[config.mk]
export PLATFORM = ihp-sg13g2
export DESIGN_NAME = vga_timing_gen
export DESIGN_NICKNAME = d
export VERILOG_FILES = /design/src/rtl/vga_timing_gen.sv
export SDC_FILE = /design/constraint.sdc
export NUM_CORES = 1
export LEC_CHECK = 0
export ABC_AREA = 1
export BUFFER_PORTS_ARGS = -buffer_cell sg13g2_buf_2
export CAP_MARGIN = 20
export CORE_MARGIN = 20
export CORE_UTILIZATION = 49
export CTS_CLUSTER_SIZE = 8
export DETAILED_ROUTE_END_ITERATION = 10
export GPL_ROUTABILITY_DRIVEN = 0
export PLACE_DENSITY = 0.74
export SLEW_MARGIN = 20
export SYNTH_ARGS = -nofsm -noshare
export SYNTH_HDL_FRONTEND = slang
export SYNTH_SLANG_ARGS = --single-unit
[constraint.sdc]
create_clock -name CLK_VGA -period 1 [get_ports CLK_VGA]
set_input_delay 0.15 -clock CLK_VGA [delete_from_list [all_inputs] [get_ports CLK_VGA]]
set_output_delay 0.15 -clock CLK_VGA [all_outputs]
set_load 0.01 [all_outputs]
[src/rtl/vga_timing_gen.sv]
// vga_timing_gen: raster timing for 1280x1024@60 (108 MHz pixel clock).
// Free-running horizontal/vertical counters drive the coordinate outputs directly.
// Sync and active are decoded from the counters, then delayed PIPE_DLY clocks so
// they line up with the registered colour stage. frameStart and lineEnd are not
// delayed, because the sample-buffer logic uses them against the live coordinates.
//
// Phase decode. It is applied to hcnt in clocks and to vcnt in lines, and it needs
// no extra state registers:
//   state   | meaning
//   PH_ACT  | visible region, cnt < VISIBLE
//   PH_FP   | front porch
//   PH_SYNC | sync pulse asserted (level SYNC_POL)
//   PH_BP   | back porch; the counter wrap returns to PH_ACT
module vga_timing_gen #(
  parameter int H_VISIBLE = 1280,
  parameter int H_FP      = 48,
  parameter int H_SYNC    = 112,
  parameter int H_BP      = 248,
  parameter int V_VISIBLE = 1024,
  parameter int V_FP      = 1,
  parameter int V_SYNC    = 3,
  parameter int V_BP      = 38,
  parameter bit SYNC_POL  = 1'b1,
  parameter int PIPE_DLY  = 1
) (
  input  logic        CLK_VGA,
  input  logic        RESET,
  output logic [11:0] VGA_horzCoord,
  output logic [11:0] VGA_vertCoord,
  output logic        VGA_HS,
  output logic        VGA_VS,
  output logic        VGA_active,
  output logic        VGA_frameStart,
  output logic        VGA_lineEnd
);

  localparam int H_TOTAL = H_VISIBLE + H_FP + H_SYNC + H_BP;
  localparam int V_TOTAL = V_VISIBLE + V_FP + V_SYNC + V_BP;

  // The phase boundaries are held at the full 12-bit counter width, so every
  // compare works on matching widths.
  localparam logic [11:0] H_LAST       = 12'(H_TOTAL - 1);
  localparam logic [11:0] V_LAST       = 12'(V_TOTAL - 1);
  localparam logic [11:0] H_FP_START   = 12'(H_VISIBLE);
  localparam logic [11:0] H_SYNC_START = 12'(H_VISIBLE + H_FP);
  localparam logic [11:0] H_BP_START   = 12'(H_VISIBLE + H_FP + H_SYNC);
  localparam logic [11:0] V_FP_START   = 12'(V_VISIBLE);
  localparam logic [11:0] V_SYNC_START = 12'(V_VISIBLE + V_FP);
  localparam logic [11:0] V_BP_START   = 12'(V_VISIBLE + V_FP + V_SYNC);

  typedef enum logic [1:0] {
    PH_ACT  = 2'd0,
    PH_FP   = 2'd1,
    PH_SYNC = 2'd2,
    PH_BP   = 2'd3
  } phase_t;

  logic [11:0] hcnt;
  logic [11:0] vcnt;
  phase_t      h_phase;
  phase_t      v_phase;
  logic        hs_raw;
  logic        vs_raw;
  logic        act_raw;

  function automatic phase_t decode_phase(
    input logic [11:0] cnt,
    input logic [11:0] fp_start,
    input logic [11:0] sync_start,
    input logic [11:0] bp_start
  );
    phase_t ph;
    if (cnt < fp_start)
      ph = PH_ACT;
    else if (cnt < sync_start)
      ph = PH_FP;
    else if (cnt < bp_start)
      ph = PH_SYNC;
    else
      ph = PH_BP;
    return ph;
  endfunction

  // Raster counters. The line counter advances only on a horizontal wrap. Reset
  // drops any frame in progress and restarts the raster at (0,0).
  always_ff @(posedge CLK_VGA) begin
    if (RESET) begin
      hcnt <= '0;
      vcnt <= '0;
    end else if (hcnt == H_LAST) begin
      hcnt <= '0;
      if (vcnt == V_LAST)
        vcnt <= '0;
      else
        vcnt <= vcnt + 12'd1;
    end else begin
      hcnt <= hcnt + 12'd1;
    end
  end

  // Decode the horizontal and vertical phases from the live counters.
  always_comb begin
    h_phase = decode_phase(hcnt, H_FP_START, H_SYNC_START, H_BP_START);
    v_phase = decode_phase(vcnt, V_FP_START, V_SYNC_START, V_BP_START);
  end

  // Undelayed sync and active levels. vs_raw depends only on vcnt, so it spans whole lines.
  always_comb begin
    hs_raw  = (h_phase == PH_SYNC) ? SYNC_POL : ~SYNC_POL;
    vs_raw  = (v_phase == PH_SYNC) ? SYNC_POL : ~SYNC_POL;
    act_raw = (h_phase == PH_ACT) && (v_phase == PH_ACT);
  end

  assign VGA_horzCoord  = hcnt;
  assign VGA_vertCoord  = vcnt;
  assign VGA_lineEnd    = (hcnt == H_LAST);
  assign VGA_frameStart = ~RESET && (hcnt == 12'd0) && (vcnt == 12'd0);

  generate
    if (PIPE_DLY == 0) begin : g_no_pipe
      // With no delay, the outputs follow the raw decode of the current counters.
      always_comb begin
        VGA_HS     = hs_raw;
        VGA_VS     = vs_raw;
        VGA_active = act_raw;
      end
    end else begin : g_pipe
      logic [PIPE_DLY-1:0] hs_pipe;
      logic [PIPE_DLY-1:0] vs_pipe;
      logic [PIPE_DLY-1:0] act_pipe;

      // Delay line for sync and active. Every stage resets to the inactive level.
      always_ff @(posedge CLK_VGA) begin
        if (RESET) begin
          hs_pipe  <= {PIPE_DLY{~SYNC_POL}};
          vs_pipe  <= {PIPE_DLY{~SYNC_POL}};
          act_pipe <= '0;
        end else begin
          hs_pipe[0]  <= hs_raw;
          vs_pipe[0]  <= vs_raw;
          act_pipe[0] <= act_raw;
          for (int i = 1; i < PIPE_DLY; i++) begin
            hs_pipe[i]  <= hs_pipe[i-1];
            vs_pipe[i]  <= vs_pipe[i-1];
            act_pipe[i] <= act_pipe[i-1];
          end
        end
      end

      // The last stage of each delay line drives the port.
      always_comb begin
        VGA_HS     = hs_pipe[PIPE_DLY-1];
        VGA_VS     = vs_pipe[PIPE_DLY-1];
        VGA_active = act_pipe[PIPE_DLY-1];
      end
    end
  endgenerate

endmodule
### Yosys cells after proc, flatten, opt, wreduce, memory -nomap -nowiden

Cells that the tools add are included.

| operators by class | value |
|---|---|
| multiply operators | 0 |
| multiplexer cells | 9 |
| add/subtract/negate cells | 2 |
| equal/unequal tests | 4 |
| bitwise logic cells | 1 |
| div/mod/pow operators | 0 |
| reductions and logical operators | 8 |
| shift operators | 0 |
| magnitude comparators | 6 |

Operators with widths:

| cell | count |
|---|---|
| $lt 12x11->1 const B | 6 |
| $add 12x1->12 const B | 2 |
| $eq 12x11->1 const B | 2 |
| $logic_not 12->1 | 2 |
| $mux 12 | 1 |
| $mux 2 | 4 |
| $eq 2x2->1 const B | 2 |
| $logic_not 2->1 | 2 |
| $mux 1 | 4 |
| $logic_and 1x1->1 | 3 |
| $reduce_or 2->1 | 1 |
| $not 1->1 | 1 |

| storage, ports and cells | value |
|---|---|
| register bits | 27 |
| latch bits | 0 |
| bits in writable memories | 0 |
| memory bits (read-only) | 0 |
| output and inout port bits | 29 |
| input port bits | 2 |
| memories kept | 0 |
| word-level logic and storage cells | 35 |

### Longest topological paths before layout

Gate-level depths: netlist of the first run.

| logic depth | value |
|---|---|
| depth after elaboration | 6 |
| gate-level depth with buffers | 10 |
| mapped depth without buffers | 9 |

### Least setup slack after synthesis of the first run

OpenSTA, ideal clock, no wires.

| path | value |
|---|---|
| kind | register to register |
| start point | register hcnt[9] (netlist: VGA_horzCoord[9]) |
| end point | register vcnt[9] (netlist: VGA_vertCoord[9]) |
| stages on the path, launching flop included | 10 |
| path buffers | 0 |
| clock period less this slack | 1.127 ns |
| data required time | 0.881 ns |
| library setup time | 0.119 ns |
| path slack | -0.127 ns |
| arrival time | 1.009 ns |
| cell sequence | dfrbpq_1 inv_4 nor2_2 nand2_1 nor2_2 nand4_1 nor3_2 and2_1 nor2_1 nor2_2 |

| on the way | value |
|---|---|
| cells in the longest elaborated chain, start to end | 1 |

RTL lines:

| item | line | text |
|---|---|---|
| start: declaration | 58 | `logic [11:0] hcnt;` |
| start signal: assignment | 97 | `hcnt <= hcnt + 12'd1;` |
| $eq 12x11->1 | 90 | `end else if (hcnt == H_LAST) begin` |
| end signal: assignment | 95 | `vcnt <= vcnt + 12'd1;` |
| end: declaration | 59 | `logic [11:0] vcnt;` |

No other way between the ends.
A chain may end at the register's enable or synchronous reset.

### Worst setup path in the final report of the first run

| path | value |
|---|---|
| start point | register hcnt[4] (netlist: VGA_horzCoord[4]) |
| end point | register vcnt[7] (netlist: VGA_vertCoord[7]) |

The elaborated chain is that of the path after synthesis.

==> results of run 1 <==
## metal layers
| metal | global-route usage (%) | vias up | routed length, um |
|---|---|---|---|
| Metal2 | 19.5 | 693 | 3590 |
| Metal3 | 9.58 | 91 | 2430 |
| Metal1 | - | 799 | - |
| Metal5 | 0 | - | 0 |
| Metal4 | 0 | 0 | 419 |
## final cells by class
cell class | instances | area [um^2] | area share [%]
sequential | 27 | 1340 | 34.1
multi-input combinational | 113 | 1180 | 30.0
timing repair buffer | 100 | 956 | 24.4
tie | 27 | 196 | 4.99
inverter | 23 | 163 | 4.16
clock buffer | 7 | 87.1 | 2.22
clock inverter | 1 | 5.44 | 0.139
## worst reg2reg max path, stage by stage (launching register included)
cell and delay, ns:
dfrbpq_2 0.20, buf_2 0.08, buf_8 0.07, inv_4 0.02, nor2_2 0.06, nand2_2 0.05, nor2_2 0.08, nand4_1 0.11
buf_1 0.10, buf_2 0.09, nor2_2 0.06, and2_1 0.10, nor2_1 0.04, nor3_1 0.08
## state kept, by name, summed over array words and instances, names as in the netlist
name and count:
VGA_HS 1, VGA_VS 1, VGA_active 1, VGA_horzCoord 12, VGA_vertCoord 12
## cell usage after synthesis, drive strengths merged
master	number	area (um^2)
nor2	36	294
dfrbpq	27	1320
inv	23	138
nand2	23	174
nor3	20	203
a21oi	8	72.6
nand3	6	54.4
nor4	4	43.5
and2	3	27.2
nand4	3	32.7
nor2b	3	30.8
o21ai	3	27.2
a221oi	2	29.0
buf	2	16.3
nand2b	2	18.1
tiehi	1	7.26
## repair_timing
action,CTS,global route
pin swaps,13,15
resized for setup,29,31
endpoints found under the setup margin,15,25
setup buffers,18,8
## cells by family (layout without fill, tap and decap cells)
family	Yosys count	after routing	synth area share (%)
AOI/OAI and AO/OA	13	13	5.17
buffers and inverters	25	131	6.19
DFF	27	27	53.1
other	1	27	0.291
and+or+nand+nor	100	100	35.3
## per-stage QoR
step / hold WS (ns) / std cells / instance area [um^2]
floorplan: 0.270 / 192 / 2710
global placement: 0.320 / 271 / 3350
detailed placement: 0.332 / 271 / 3350
CTS: 0.172 / 297 / 3710
global route: 0.180 / 298 / 3930
finish: 0.185 / 298 / 3930
## worst max-delay path by stage
| stage | startpoint | endpoint | slack, ns | cells past startpoint |
|---|---|---|---|---|
| 6_report | VGA_horzCoord[4]$_SDFF_PP0_ | VGA_vertCoord[7]$_SDFFE_PP0P_ | -0.28 | 13 |
| 3_3_place_gp | VGA_horzCoord[4]$_SDFF_PP0_ | VGA_vertCoord[9]$_SDFFE_PP0P_ | -0.07 | 9 |
| 5_1_grt | VGA_horzCoord[4]$_SDFF_PP0_ | VGA_vertCoord[7]$_SDFFE_PP0P_ | -0.38 | 13 |
| 2_1_floorplan | VGA_horzCoord[0]$_SDFF_PP0_ | VGA_vertCoord[9]$_SDFFE_PP0P_ | -0.08 | 7 |
| 4_1_cts | VGA_horzCoord[5]$_SDFF_PP0_ | VGA_frameStart | -0.23 | 6 |
| 3_5_place_dp | VGA_horzCoord[4]$_SDFF_PP0_ | VGA_vertCoord[9]$_SDFFE_PP0P_ | -0.14 | 9 |
## power by group
group	switching (W)	internal, W
clock	0.000229	0.000210
sequential	0.00000344	0.00147
combinational	0.0000600	0.0000380
==> impl_metrics.env, run 1 <==
export IMPL_status="finished with violations"
export IMPL_violations="setup timing"
export IMPL_n_tap_cell=0
export IMPL_hp_start="RESET"
export IMPL_synth_seq_cells=27
export IMPL_via_per_inst=5.31
export IMPL_routed_wire_length_per_instance_um=21.6
export IMPL_ir_drop_v=0.00437
export IMPL_clkSinkCount=27
export IMPL_syn_inst=166
export IMPL_drtPass1Iterations=4
export IMPL_dp_hpwl_um=4470
export IMPL_reg2reg_to="VGA_vertCoord[7]$_SDFFE_PP0P_"
export IMPL_ys_types=23
export IMPL_worstRegToRegCells=13
export IMPL_antenna_found_initial=0
export IMPL_clock_latency_ns=0.20
export IMPL_grtUsageTotal_pct=6.93
export IMPL_final_common_cell="buf_1"
export IMPL_cp_required_ns=1.07
export IMPL_syn_avg_cell_area_um2=15.0
export IMPL_leakage_nw=86.4
export IMPL_yosysSeqAreaShare_pct=53.1
export IMPL_tightest_slew_ns=0.260
export IMPL_htreeDepth=2
export IMPL_cp_end_kind="flip-flop"
export IMPL_io_buffers=30
export IMPL_grt_ovfl_total=0
export IMPL_cts_tree="built"
export IMPL_hold_buffers=0
export IMPL_skew_ns=0.00828
export IMPL_r2r_start="VGA_horzCoord[4]$_SDFF_PP0_"
export IMPL_rows=18
export IMPL_crit_chain="buf_2 > buf_8 > inv_4 > nor2_2 > nand2_2 > nor2_2 > nand4_1 > buf_1 > buf_2 > nor2_2 > and2_1 > nor2_1 > nor3_1"
export IMPL_crit_type="flip-flop to flip-flop"
export IMPL_tns_ns=-3.82
export IMPL_coreArea_um2=4830
export IMPL_setup_slack_ns=-0.280
export IMPL_grt_max_degree=9
export IMPL_die_w_um=111
export IMPL_cts_root_buf="buf_4"
export IMPL_critPathLaunchType="flip-flop"
export IMPL_period_minus_slack_ns=1.28
export IMPL_finalNetCount=299
export IMPL_place_ws_ns=-0.137
export IMPL_fp_dieH_um=111
export IMPL_num_antenna_cells=0
export IMPL_finalSetupViolCount=25
export IMPL_ys_warn_count=1
export IMPL_critical_path_peak_fanout=3
export IMPL_drive_above_1_share_pct=39.6
export IMPL_drtIter0Drc=67
export IMPL_drc=0
export IMPL_ant_nets=0
export IMPL_cts_buffer_depth=2
export IMPL_maxSlewViolCount=0
export IMPL_ff2ff_setup_slack_ns=-0.28
export IMPL_holdPathEnd="VGA_HS$_SDFF_PP0_"
export IMPL_start_util_pct=51.5
export IMPL_slowest_stage="dfrbpq_2"
export IMPL_syn2layout_area_growth_pct=57.6
export IMPL_wl_um=6440
export IMPL_drv_fanout=0
export IMPL_hold_path_class="primary input to flip-flop"
export IMPL_vias=1583
export IMPL_max_cap_violations=0
export IMPL_period_share_pct=128
export IMPL_hold_path_depth=4
export IMPL_grt_pass1_wl_um=9400
export IMPL_path_clk_slew_ns=0.05
export IMPL_nFillCells=192
export IMPL_power_w=0.00201
export IMPL_power_density_nw_per_um2=512
export IMPL_slew_headroom_pct=89.6
export IMPL_crit_arrival_ns=1.35
export IMPL_grt_pass1_vias=1497
export IMPL_finalHoldViolations=0
export IMPL_critPathMaxStageDelay_ns=0.20
export IMPL_max_freq_mhz=782
export IMPL_dieArea_um2=12400
export IMPL_crit_buf_inv=5
export IMPL_ios=31
export IMPL_grt_setup_unrepaired="yes"
export IMPL_synth_area_um2=2490
export IMPL_mostFrequentLayoutCells="55 x buf_1, 37 x buf_2, 27 x tiehi, 19 x nor2_2, 18 x dfrbpq_1"
export IMPL_fin_util_pct=81.2
export IMPL_cpMostUsedCell="nor2_2"
export IMPL_cts_made_buffers=5
export IMPL_critPathTopFamily="simple AND/OR/NAND/NOR gates"
Power figures use the tool's default switching activity.
==> run 2: changes to the inputs <==
--- a/config.mk
+++ b/config.mk
@@ -13,6 +13,7 @@
 export CTS_CLUSTER_SIZE = 8
 export DETAILED_ROUTE_END_ITERATION = 10
 export GPL_ROUTABILITY_DRIVEN = 0
+export GPL_TIMING_DRIVEN = 0
 export PLACE_DENSITY = 0.74
 export SLEW_MARGIN = 20
 export SYNTH_ARGS = -nofsm -noshare
==> run 2 against run 1 <==
The flow still finishes with violations (setup timing); clock skew is 0.00055 ns higher; power barely moved; sequential share of layout area increased by 3.5 points; maximum frequency grew 4.3%; sequential power about the same; first-iteration DRC count decreased by 15%.
==> impl_metrics.env, run 2 (same netlist as run 1, synthesis figures left out) <==
export IMPL_path_clk_slew_ns=0.05
export IMPL_power_density_nw_per_um2=561
export IMPL_cts_made_buffers=5
export IMPL_critPathMaxStageDelay_ns=0.22
export IMPL_critPathLaunchType="flip-flop"
export IMPL_num_antenna_cells=0
export IMPL_finalHoldViolations=0
export IMPL_r2r_start="VGA_horzCoord[0]$_SDFF_PP0_"
export IMPL_cts_root_buf="buf_4"
export IMPL_max_cap_violations=0
export IMPL_cts_tree="built"
export IMPL_critPathCapture="VGA_frameStart"
export IMPL_slowest_stage="dfrbpq_2"
export IMPL_placed_area_um2=2990
export IMPL_status="finished with violations"
export IMPL_grt_max_degree=9
export IMPL_hold_path_depth=2
export IMPL_period_share_pct=123
export IMPL_drv_fanout=0
export IMPL_dp_cells=223
export IMPL_antenna_found_initial=0
export IMPL_drc=0
export IMPL_grt_pass1_vias=1425
export IMPL_cp_end_kind="output port"
export IMPL_skew_ns=0.00883
export IMPL_grt_setup_unrepaired="yes"
export IMPL_power_w=0.00201
export IMPL_ant_nets=0
export IMPL_grt_pass1_wl_um=8870
export IMPL_violations="setup timing"
export IMPL_n_tap_cell=0
export IMPL_syn2layout_area_growth_pct=43.6
export IMPL_worstRegToRegCells=9
export IMPL_critical_path_depth=6
export IMPL_ir_drop_v=0.00455
export IMPL_drive_above_1_share_pct=40.5
export IMPL_slew_headroom_pct=91.6
export IMPL_wl_um=5820
export IMPL_drtPass1Iterations=4
export IMPL_clkSinkCount=27
export IMPL_reg2reg_to="VGA_vertCoord[9]$_SDFFE_PP0P_"
export IMPL_hold_path_class="primary input to flip-flop"
export IMPL_dieArea_um2=12400
export IMPL_grtUsageTotal_pct=6.57
export IMPL_crit_type="flip-flop to output port"
export IMPL_finalNetCount=270
export IMPL_rows=18
export IMPL_dp_hpwl_um=3870
export IMPL_io_buffers=29
export IMPL_critical_path_peak_fanout=6
export IMPL_cp_required_ns=0.85
export IMPL_start_util_pct=51.5
export IMPL_cts_buffer_depth=2
export IMPL_nFillCells=220
export IMPL_leakage_nw=101
export IMPL_coreArea_um2=4830
export IMPL_drtIter0Drc=57
export IMPL_grt_ovfl_total=0
export IMPL_period_minus_slack_ns=1.23
export IMPL_critPathTopFamily="simple AND/OR/NAND/NOR gates"
export IMPL_htreeDepth=2
export IMPL_max_freq_mhz=815
export IMPL_cpMostUsedCell="nor4_2"
export IMPL_mostFrequentLayoutCells="34 x buf_1, 34 x buf_2, 27 x tiehi, 21 x nor2_1, 15 x nor2_2"
export IMPL_setup_slack_ns=-0.226
export IMPL_ios=31
export IMPL_fin_area_um2=3580
export IMPL_hold_buffers=0
export IMPL_die_w_um=111
export IMPL_vias=1422
export IMPL_startpoint="VGA_horzCoord[5]$_SDFF_PP0_"
export IMPL_ff2ff_setup_slack_ns=-0.16
export IMPL_crit_buf_inv=1
export IMPL_fp_dieH_um=111
export IMPL_tns_ns=-2.36
export IMPL_place_ws_ns=-0.316
export IMPL_clock_latency_ns=0.20
export IMPL_crit_arrival_ns=1.08
export IMPL_tightest_slew_ns=0.210
export IMPL_via_per_inst=5.29
export IMPL_finalSetupViolCount=24
export IMPL_fin_cells=269
export IMPL_routed_wire_length_per_instance_um=21.6
export IMPL_crit_chain="nor2_2 > nand3_1 > nor4_2 > nand4_1 > nor4_2 > buf_2"
export IMPL_maxSlewViolCount=0
run 2: where the power goes:
part           internal, W  switching, W
registers          0.00147    0.00000596
clock network     0.000211      0.000239
logic            0.0000318     0.0000533
run 2: worst min path at each step:
stage	startpoint	endpoint	slack [ns]
after floorplan	VGA_horzCoord[0]$_SDFF_PP0_	VGA_horzCoord[0]$_SDFF_PP0_	0.27
after global placement	VGA_horzCoord[0]$_SDFF_PP0_	VGA_horzCoord[0]$_SDFF_PP0_	0.26
after detailed placement	VGA_horzCoord[0]$_SDFF_PP0_	VGA_horzCoord[0]$_SDFF_PP0_	0.27
after CTS	RESET	VGA_vertCoord[6]$_SDFFE_PP0P_	0.14
after global routing	RESET	VGA_vertCoord[6]$_SDFFE_PP0P_	0.15
final	RESET	VGA_vertCoord[6]$_SDFFE_PP0P_	0.17
run 2: area by class of cell:
type                    count  area [um^2]  share of cell area (%)
clock buffers               7         87.1                    2.43
inverters                  23          154                    4.31
multi-input cells         113         1130                    31.6
clock inverters             1         5.44                   0.152
flip-flops and latches     27         1350                    37.6
repair buffers             69          628                    17.5
plain buffers               2         30.8                   0.862
tie cells                  27          196                    5.48
run 2: metal layers:
layer   part of all wire [%]  global-route usage, %  vias to the layer above  wire [um]
Metal1                     -                      -                      743          -
Metal2                    54                   17.5                      621       3170
Metal3                    40                   9.84                       54       2330
Metal4                   4.9                      0                        4        286
Metal5                  0.50                      0                        -         29
run 2: worst reg2reg max path: cells and delay by family (launching register included):
family / cells / stage delay (ns)
simple gates: 7 / 0.62
buf+inv: 2 / 0.23
flops: 1 / 0.21
run 2: repair_timing:
action | CTS | global route
setup buffers | 35 | 10
setup endpoints to repair | 25 | 26
gates resized for setup | 24 | 23
hold endpoints to repair | 0 | 0
pin swaps | 16 | 13
run 2: through the flow:
step	util, %	hold WS [ns]
floorplan	-	0.270
global placement	61.5	0.263
detailed placement	61.8	0.272
CTS	71.7	0.144
global route	74.0	0.149
finish	74.0	0.173
